<file path="config.mk">
export PLATFORM = ihp-sg13g2
export DESIGN_NAME = reload_sequencer
export DESIGN_NICKNAME = d
export VERILOG_FILES = /design/src/rtl/reload_sequencer.sv
export SDC_FILE = /design/constraint.sdc
export NUM_CORES = 1
export LEC_CHECK = 0
export ABC_CLOCK_PERIOD_IN_PS = 1300
export BUFFER_PORTS_ARGS = -buffer_cell sg13g2_buf_2
export CORE_MARGIN = 25
export CORE_UTILIZATION = 50
export CTS_CLUSTER_SIZE = 7
export DETAILED_ROUTE_END_ITERATION = 7
export GPL_ROUTABILITY_DRIVEN = 0
export PLACE_DENSITY = 0.88
export SYNTH_ARGS = -nofsm -noshare
export SYNTH_HDL_FRONTEND = slang
export SYNTH_SLANG_ARGS = --single-unit
export TNS_END_PERCENT = 20
</file>
<file path="constraint.sdc">
create_clock -name Clk -period 1.3 [get_ports Clk]
set_clock_uncertainty 0.2 [all_clocks]
set_input_delay 0.26 -clock Clk [delete_from_list [all_inputs] [get_ports Clk]]
set_output_delay 0.26 -clock Clk [all_outputs]
set_load 0.02 [all_outputs]
</file>
<file path="src/rtl/reload_sequencer.sv">
// Reload sequencer: walks a small table of reload values, strobing each nonzero
// entry into a downstream down-counter and waiting for it to count out.
module reload_sequencer #(
  parameter int unsigned WIDTH     = 4,
  parameter int unsigned NUM_SLOTS = 4,
  parameter int unsigned LOOP      = 0
) (
  input  logic                         Clk,
  input  logic                         Rst_n,
  input  logic                         Start,
  input  logic                         Stop,
  input  logic                         CfgWe,
  input  logic [$clog2(NUM_SLOTS)-1:0] CfgAddr,
  input  logic [WIDTH-1:0]             CfgData,
  input  logic [WIDTH-1:0]             CountIn,
  output logic [WIDTH-1:0]             LoadValue,
  output logic                         Load,
  output logic                         Busy,
  output logic                         Done,
  output logic [$clog2(NUM_SLOTS)-1:0] Slot
);

  localparam int unsigned SLOT_W = $clog2(NUM_SLOTS);
  localparam logic [SLOT_W-1:0] LAST_SLOT = SLOT_W'(NUM_SLOTS - 1);

  typedef enum logic [2:0] {
    IDLE    = 3'd0,
    LOAD    = 3'd1,
    ARM     = 3'd2,
    RUN     = 3'd3,
    ADVANCE = 3'd4
  } state_t;

  state_t             state_q, state_d;
  logic [WIDTH-1:0]   table_q [NUM_SLOTS];
  logic [WIDTH-1:0]   cur_entry;
  logic               arm_q, arm_d;
  logic               load_d, busy_d, done_d;
  logic [WIDTH-1:0]   load_value_d;
  logic [SLOT_W-1:0]  slot_d;

  assign cur_entry = table_q[Slot];

  // Reload table, writable in any state
  always_ff @(posedge Clk or negedge Rst_n) begin
    if (!Rst_n) begin
      table_q <= '{default: '0};
    end else if (CfgWe) begin
      table_q[CfgAddr] <= CfgData;
    end
  end

  // Next-state and registered-output values
  always_comb begin
    state_d      = state_q;
    arm_d        = arm_q;
    load_d       = 1'b0;
    done_d       = 1'b0;
    busy_d       = Busy;
    slot_d       = Slot;
    load_value_d = LoadValue;

    if (state_q != IDLE && Stop) begin
      state_d = IDLE;
      busy_d  = 1'b0;
      slot_d  = '0;
    end else begin
      case (state_q)
        IDLE: begin
          if (Start && !Stop) begin
            state_d = LOAD;
            busy_d  = 1'b1;
            slot_d  = '0;
          end
        end
        LOAD: begin
          if (cur_entry != '0) begin
            load_d       = 1'b1;
            load_value_d = cur_entry;
            arm_d        = 1'b0;
            state_d      = ARM;
          end else begin
            state_d = ADVANCE;
          end
        end
        // Two cycles of reload latency before CountIn is trusted
        ARM: begin
          arm_d = 1'b1;
          if (arm_q) state_d = RUN;
        end
        RUN: begin
          if (CountIn == '0) state_d = ADVANCE;
        end
        ADVANCE: begin
          slot_d  = Slot + SLOT_W'(1);
          state_d = LOAD;
          if (Slot == LAST_SLOT) begin
            done_d = 1'b1;
            if (LOOP == 0) begin
              state_d = IDLE;
              busy_d  = 1'b0;
            end
          end
        end
        default: begin
          state_d = IDLE;
          busy_d  = 1'b0;
          slot_d  = '0;
        end
      endcase
    end
  end

  always_ff @(posedge Clk or negedge Rst_n) begin
    if (!Rst_n) begin
      state_q   <= IDLE;
      arm_q     <= 1'b0;
      Load      <= 1'b0;
      LoadValue <= '0;
      Busy      <= 1'b0;
      Done      <= 1'b0;
      Slot      <= '0;
    end else begin
      state_q   <= state_d;
      arm_q     <= arm_d;
      Load      <= load_d;
      LoadValue <= load_value_d;
      Busy      <= busy_d;
      Done      <= done_d;
      Slot      <= slot_d;
    end
  end

endmodule
</file>
## Word-level counts from Yosys, hierarchy flattened

Cells that the tools add are included.

- Word-level logic and storage cells: 72
- Register bits: 29
- Output and inout bits: 9
- Bits of input ports: 15

- $lt $le $gt $ge: 3
- Reduce and logical (&&, ||, !) cells: 15
- Add/sub/neg operators: 1
- Bitwise gates (word level): 3
- Mux-type cells: 28
- Equal/unequal tests: 11

Operators with widths:

| cell | number |
|---|---|
| bitwise mux 16 bit | 1 |
| 2-to-1 mux 3 bit | 5 |
| one-hot mux 3 bit (5 select lines) | 1 |
| 2-to-1 mux 4 bit | 3 |
| != test 3 bit (second input constant) | 4 |
| AND reduction 3 bit | 4 |
| 2-to-1 mux 1 bit | 11 |
| binary-select mux 4 bit (select 2 bit) | 1 |
| demux 4 bit (select 2 bit) | 1 |
| == test 3 x 2 -> 1 bit (second input constant) | 2 |
| >= comparator 3 bit (second input constant) | 2 |
| NOT 2 -> 3 bit | 2 |
| one-hot mux 2 bit (3 select lines) | 1 |
| zero test 4 bit | 1 |
| 2-to-1 mux 2 bit | 2 |
| nonzero test 4 bit | 1 |
| == test 3 x 1 -> 1 bit (second input constant) | 1 |
| == test 3 bit (second input constant) | 1 |
| logical AND 1 bit | 3 |
| zero test 3 bit | 1 |
| less-than comparator 3 x 1 -> 1 bit (second input constant) | 1 |
| one-hot mux 1 bit (3 select lines) | 1 |
| nonzero test 3 bit | 1 |
| OR reduction 3 bit | 1 |
| other kinds (9) | 9 |

## Depth between registers and ports, before layout

Gate-level depths: netlist of run 1.

- Word-level depth: 8
- Depth in mapped cells: 5
- Gate-level depth less buffers: 4

## Worst setup path before layout of run 1

No wires, ideal clock.

- Path type: register to register
- From: register Slot[0]
- To: register state_q[2]
- Setup time: 135 ps
- Required time: 965 ps
- Period minus slack after synthesis: 1284 ps
- Stages on the path, launching flop included: 6
- Arrival time: 949 ps
- Slack: 16 ps
- Buffers on the path: 1
- Path through: dfrbpq_1 -> buf_16 -> mux4_1 -> nor4_2 -> nor2_1 -> nor4_2

- Word-level cells in the longest chain between the ends: 8

RTL lines:

| what | RTL line | source |
|---|---|---|
| start: declaration | 20 | `output logic [$clog2(NUM_SLOTS)-1:0] Slot` |
| start signal: assignment | 130 | `Slot <= slot_d;` |
| NOT 2 -> 3 bit (not written as such) | 42 | `assign cur_entry = table_q[Slot];` |
| binary-select mux 4 bit (select 2 bit) | 42 |  |
| 2-to-1 mux 4 bit (not written as such) (2 in series) | 42 |  |
| nonzero test 4 bit | 77 | `if (cur_entry != '0) begin` |
| 2-to-1 mux 3 bit | 77 |  |
| one-hot mux 3 bit (5 select lines) | 68 | `case (state_q)` |
| 2-to-1 mux 3 bit | 63 | `if (state_q != IDLE && Stop) begin` |
| end signal: assignment | 124 | `state_q <= state_d;` |
| end: declaration | 34 | `state_t state_q, state_d;` |

No other way between the ends. The select of a mux whose other input is x is not followed.
A chain may end at the register's enable or synchronous reset.

## Worst setup path after layout of run 1

- From: register Slot[0]
- To: register arm_q

- Word-level cells in the longest chain between the ends: 7

RTL lines:

| what | RTL line | source |
|---|---|---|
| NOT 2 -> 3 bit (not written as such) | 42 |  |
| binary-select mux 4 bit (select 2 bit) | 42 |  |
| 2-to-1 mux 4 bit (not written as such) (2 in series) | 42 |  |
| nonzero test 4 bit | 77 |  |
| != test 2 bit (no line) | n/a |  |
| AND reduction 3 bit (no line) | n/a |  |
| end signal: assignment | 125 | `arm_q <= arm_d;` |
| end: declaration | 37 | `logic arm_q, arm_d;` |

No other way between the ends. The select of a mux whose other input is x is not followed.

==> qor.txt, run 1 <==
status: completed
Total Power: 2.67 mW
via-per-instance ratio: 5.97
largest net degree at the start of global routing: 9
vias in the first global route: 1042
Final ANT Viol Nets: 0
Residual DRC: 0
Area Growth Syn to Fin: 14.7%
first-pass iteration count of the detailed router: 4
Worst-Skew Late Latency: 210 ps
top-area cell type share of the netlist area: 0.560
CTS tree: built
crit path launch type: flop
routed via count: 973
area occupied by multi-input gates: 983 um2
full die area: 14700 um2
Yosys reg bits: 29
syn_nets: 133
port bufs: 23
Crit Path Max Fanout: 6
YS warnings: 1
final wirelength: 3970 um
Total GRT Usage: 0.0410
Mapped Cells: 118
count of final max-slew check failures: 0
most common library cell in the layout ignoring fill and taps: dfrbpq_1
crit share post-route: 0.973
final hold vios: 0
Req. time, crit path: 1190 ps
fill cell count: 237
fraction of layout cells with a size suffix above 1: 0.227
CP endpoint kind: flop
worst vdd ir: 6.90 mV
final global-route overflow total: 0
post-synth cell types: 25
Crit Path Class: reg -> reg
synthesized area per cell: 21.5 um2
pre-CTS setup slack: -11.3 ps
CTS max path bufs: 2
R2R Path Start: Slot[0]
initial DRC count: 52
die width: 121 um
initial antenna violation count: 0
power per cell area: 917 nW/um2
routed wl Metal3: 1850 um
WL per Instance: 24.4 um
first-pass GRT wire length: 6380 um
design area: 2910 um2
hpwl dp: 3170 um
max-fanout violation count: 0
wire length on Metal2: 2060 um
CTS Root Cell: buf_4
cell row count: 18
initial core utilization: 0.529
Well Taps: 0
Die Y: 121 um
register area share after synthesis: 0.560
min-delay worst type: in -> reg
Core ar.: 4800 um2
leakage power: 137 nW
top cells by area, synth: dfrbpq_1, mux2_1, mux4_1
Rel. slew slack: 0.896
Max Clk Rate: 0.791 GHz
Hold Crit Start: Stop
Detail Route Metal4 WL: 68 um
Storage cell area: 1420 um2
post-synth design cell area: 2540 um2
nets: 177
Diodes inserted: 0
max_cap viols: 0
crit path launch: Slot[0]
Min Hold Slack: 41.5 ps
Num CTS Buffers: 9
Placed Area: 2760 um2
Final setup viols: 0
setup ws final: 35.2 ps
CTS sink cnt: 29
min Tclk post-route: 1260 ps
most frequent cells in the layout: dfrbpq_1, buf_2, mux2_1
unrepaired setup endpoints after global routing: yes
Yosys top cell by area: dfrbpq_1
Worst Max-Slew Pin Slew: 261 ps
Crit path arrival time: 1160 ps
Clock Pin Slew Worst Setup and Hold Paths: 40 ps
Ports: 24
H-Tree Depth: 3
synthesized netlist by cell type (all sizes together):
cell type,number
nand2,7
mux4,4
xnor2,1
nand3,3
o21ai,9
a22oi,3
nand4,1
a21o,2
buf,4
nor2b,3
dfrbpq,29
or2,2
mux2,16
nand2b,2
inv,9
nor2,8
nor4,4
nor3,5
a21oi,6
layer usage:
layer / vias up / part of all wire / track usage
Metal1: 534 / - / -
Metal2: 424 / 0.52 / 0.0938
Metal3: 15 / 0.47 / 0.0706
Metal4: 0 / 0.017 / 0.00196
Metal5: - / 0 / 0
logic make-up (layout without fill, tap and decap cells):
family	after synthesis	count (layout)	share of synthesized area
AO/OA/AOI/OAI	20	20	0.0764
XOR/XNOR	1	1	0.00572
buffers and inverters	13	58	0.0529
flip-flops	29	29	0.560
multiplexers	20	20	0.174
AND/OR/NAND/NOR	35	35	0.131
path summary, 6_finish.rpt:
check | end | slack, ps | cells past startpoint
min in group asynchronous | table_q[1] | 60 | 1
setup reg to reg | arm_q | 40 | 5
max in group asynchronous | Load | 540 | 2
setup / recovery | arm_q | 40 | 5
hold reg to reg | LoadValue[0] | 100 | 2
hold / removal | Done | 40 | 2
per-stage QoR:
step / setup TNS (ps) / cells / util
global placement: 0 / 150 / 0.574
global route: -60.8 / 163 / 0.607
CTS: 0 / 162 / 0.605
floorplan: 0 / 118 / -
finish: 0 / 163 / 0.607
detailed placement: -17.2 / 150 / 0.574
power by group:
part | switching [mW] | total (mW) | internal [mW]
registers | 0.108 | 1.62 | 1.51
clock network | 0.205 | 0.464 | 0.259
logic | 0.302 | 0.587 | 0.286
final cells by class:
cell class / instances / area share
Clock buffer: 9 / 0.0449
Multi-Input combinational cell: 76 / 0.338
Timing Repair Buffer: 37 / 0.107
Inverter: 9 / 0.0168
Clock inverter: 3 / 0.00561
Sequential cell: 29 / 0.488
state kept, by name (all words and copies together) (netlist names):
name	cells
LoadValue	4
arm_q	1
Load	1
Done	1
state_q	3
Busy	1
Slot	2
table_q	16
repair_timing:
action                                  CTS  global route
hold endpoints to repair                  0             0
gates resized for setup                   1             0
hold buffers                              0             0
gates cloned                              0             0
pin swaps                                 0             0
setup buffers                             0             1
endpoints found under the setup margin    7             5
worst max-delay path, cell delays in order, from the launching register on:
cell and delay [ps]:
dfrbpq_2 250, mux4_1 270, nor4_2 180, nor2b_2 100
buf_1 90, nor2_1 50
(Power assumes the default switching activity.)
==> run 2, diff against run 1 <==
ABC_AREA = 1   (was default)
ABC_CLOCK_PERIOD_IN_PS = 1400   (was 1300)
CORE_UTILIZATION = 55   (was 50)
PLACE_DENSITY = 0.92   (was 0.88)
clock period = 1.4 ns   (was 1.3 ns; I/O delays follow)
==> qor.txt, run 2 <==
unrepaired setup endpoints after global routing: yes
CTS max path bufs: 2 (unchanged)
placed insts: 195 (+30%)
cell with the most instances after synthesis: nand2_1
Final ANT Viol Nets: 0 (unchanged)
Worst-Skew Late Latency: 230 ps (+20 ps)
Well Taps: 0 (unchanged)
top cells by area, synth: dfrbpq_1, nand2_1, o21ai_1
min Tclk post-route: 1360 ps (+92.1 ps)
Total GRT Usage: 0.0524 (+0.0114)
Max Clk Rate: 0.737 GHz (-6.8%)
Largest Register: table_q
Crit path arrival time: 1270 ps (+110 ps)
port bufs: 23 (unchanged)
Rel. slew slack: 0.885 (-0.0110)
final hold vios: 0 (unchanged)
top flop regs: table_q x16, LoadValue x4, state_q x3
CP endpoint kind: flop
Yosys top cell by area: dfrbpq_1
H-Tree Depth: 3 (unchanged)
FF-to-FF setup slack: 40 ps (about the same)
most used routing layer: Metal2
post-synth cell types: 19 (-24%)
cell row count: 17 (-1)
YS warnings: 1 (unchanged)
register area share after synthesis: 0.554 (-0.00555)
full die area: 14000 um2 (-4.8%)
min-delay worst type: in -> async
Residual DRC: 0 (unchanged)
Area Growth Syn to Fin: 17.1%
max_cap viols: 0 (unchanged)
fill cell count: 202 (-15%)
crit share post-route: 0.969 (-0.00368)
via-per-instance ratio: 6.18 (+3.5%)
area occupied by multi-input gates: 1020 um2 (+3.9%)
leakage power: 105 nW (-24%)
synthesized area per cell: 15.2 um2 (-29%)
top-area cell type share of the netlist area: 0.554 (-0.00555)
Crit Path Max Fanout: 7 (+1)
worst vdd ir: 12.5 mV (+82%)
initial antenna violation count: 0 (unchanged)
initial DRC count: 98 (+88%)
nets: 229 (+29%)
routed via count: 1328 (+36%)
synth cell count leaders: nand2_1, dfrbpq_1, inv_1, o21ai_1, nor2_1
CTS sink cnt: 29 (unchanged)
Diodes inserted: 0 (unchanged)
die width: 118 um (-2.5%)
CTS Root Cell: buf_2
first-pass GRT wire length: 7930 um (+24%)
GR Layer Usage Metal4: 0.00134 (-0.000625)
most common library cell in the layout ignoring fill and taps: nand2_1
final global-route overflow total: 0 (unchanged)
most frequent cells in the layout: nand2_1, buf_2, dfrbpq_1
Storage cell area: 1420 um2 (+0.13%)
Ports: 24 (unchanged)
pre-CTS setup slack: 26.3 ps (+37.6 ps)
initial core utilization: 0.589 (+0.0608)
Final setup viols: 0 (unchanged)
final wirelength: 5020 um (+26%)
Core ar.: 4350 um2 (-9.4%)
count of final max-slew check failures: 0 (unchanged)
largest net degree at the start of global routing: 9 (unchanged)
crit path launch type: flop
Yosys reg bits: 29 (unchanged)
Die Y: 118 um (-2.5%)
Total Power: 2.51 mW (-6.0%)
max reg flops: 16 (unchanged)
setup ws final: 43.0 ps (+7.85 ps)
Req. time, crit path: 1320 ps (+130 ps)
Post-synth top flop: dfrbpq_1
syn_nets: 184 (+38%)
WL per Instance: 23.4 um (-4.2%)
Mapped Cells: 169 (+43%)
Metal2 GRT Util: 0.143 (+0.0488)
CTS tree: built
Worst Max-Slew Pin Slew: 289 ps (+27.7 ps)
status: completed
Metal3 Track Usage GR: 0.0740 (+0.00338)
vias in the first global route: 1252 (+20%)
# hold bufs at CTS: 0 (unchanged)
first-pass iteration count of the detailed router: 4 (unchanged)
Layout Cells excl Fill: 215 (+32%)
final core occ: 0.690 (+0.0835)
Num CTS Buffers: 9 (unchanged)
max-fanout violation count: 0 (unchanged)
fraction of layout cells with a size suffix above 1: 0.270 (+0.0428)
post-synth design cell area: 2560 um2 (+1.0%)
Crit Path Class: reg -> reg
power per cell area: 837 nW/um2 (-8.8%)
hpwl dp: 3870 um (+22%)
Clock Pin Slew Worst Setup and Hold Paths: 50 ps (about the same)
-- run 2: changes by cell type after synthesis, sizes merged, moves of 2 or more --
cell	delta
inv	+11
nor2	+9
nand4	+3
a21o	-2
nor2b	+5
mux2	-16
nor4	-3
o21ai	+9
nand3	+6
nand2	+37
mux4	-4
or2	-2
nand2b	+2
nor3	-3
-- run 2: per-stage QoR --
stage | area [um2] | setup TNS (ps) | hold WS, ps
after floorplan | 2560 | 0 | 65.7
after global placement | 2780 | 0 | 77.3
after detailed placement | 2780 | 0 | 81.1
after CTS | 2880 | 0 | 77.7
after global routing | 3000 | -136 | 55.8
final | 3000 | 0 | 83.7
-- run 2: what timing repair did --
action / in CTS / in global routing
setup buffers: 0 / 8
setup endpoints to repair: 0 / 7
gates resized for setup: 0 / 17
-- run 2: path summary, 6_finish.rpt --
| path | depth (start not counted) | from | endpoint |
|---|---|---|---|
| setup / recovery | 9 | Slot[0] | LoadValue[2] |
| hold / removal | 1 | Rst_n | table_q[5] |
| setup reg to reg | 9 | Slot[0] | LoadValue[2] |
| hold reg to reg | 2 | LoadValue[1] | LoadValue[1] |
| max in group asynchronous | 2 | Rst_n | LoadValue[1] |
| min in group Clk | 3 | CfgData[0] | table_q[4] |
-- run 2: layout make-up --
class                   count  share of cell area
clock inverters             3             0.00544
inverters                  20              0.0387
repair buffers             39               0.114
multi-input cells         115               0.340
flip-flops and latches     29               0.475
clock buffers               9              0.0272
-- run 2: where the power goes --
group / internal [mW] / switching, mW
logic: 0.285 / 0.412
clock network: 0.132 / 0.187
registers: 1.40 / 0.0952
-- run 2: per-layer routing --
metal / routed length, um / part of all wire
Metal5: 0 / 0
Metal2: 2430 / 0.48
Metal4: 515 / 0.10
Metal3: 2080 / 0.41
-- run 2: cell families after synthesis --
kind of cell | share of synthesized area
AOI/OAI and AO/OA | 0.0934
DFF | 0.554
and+or+nand+nor | 0.287
buffers and inverters | 0.0658
-- run 2: critical path, stage by stage, from the launching register on --
cell	delay (ps)
dfrbpq_2	250
nand2_2	130
nor2b_1	100
nor2_2	50
nand2_2	40
nor2_2	40
nand2_2	60
nand3_1	210
nand2_1	100
nand2_2	60
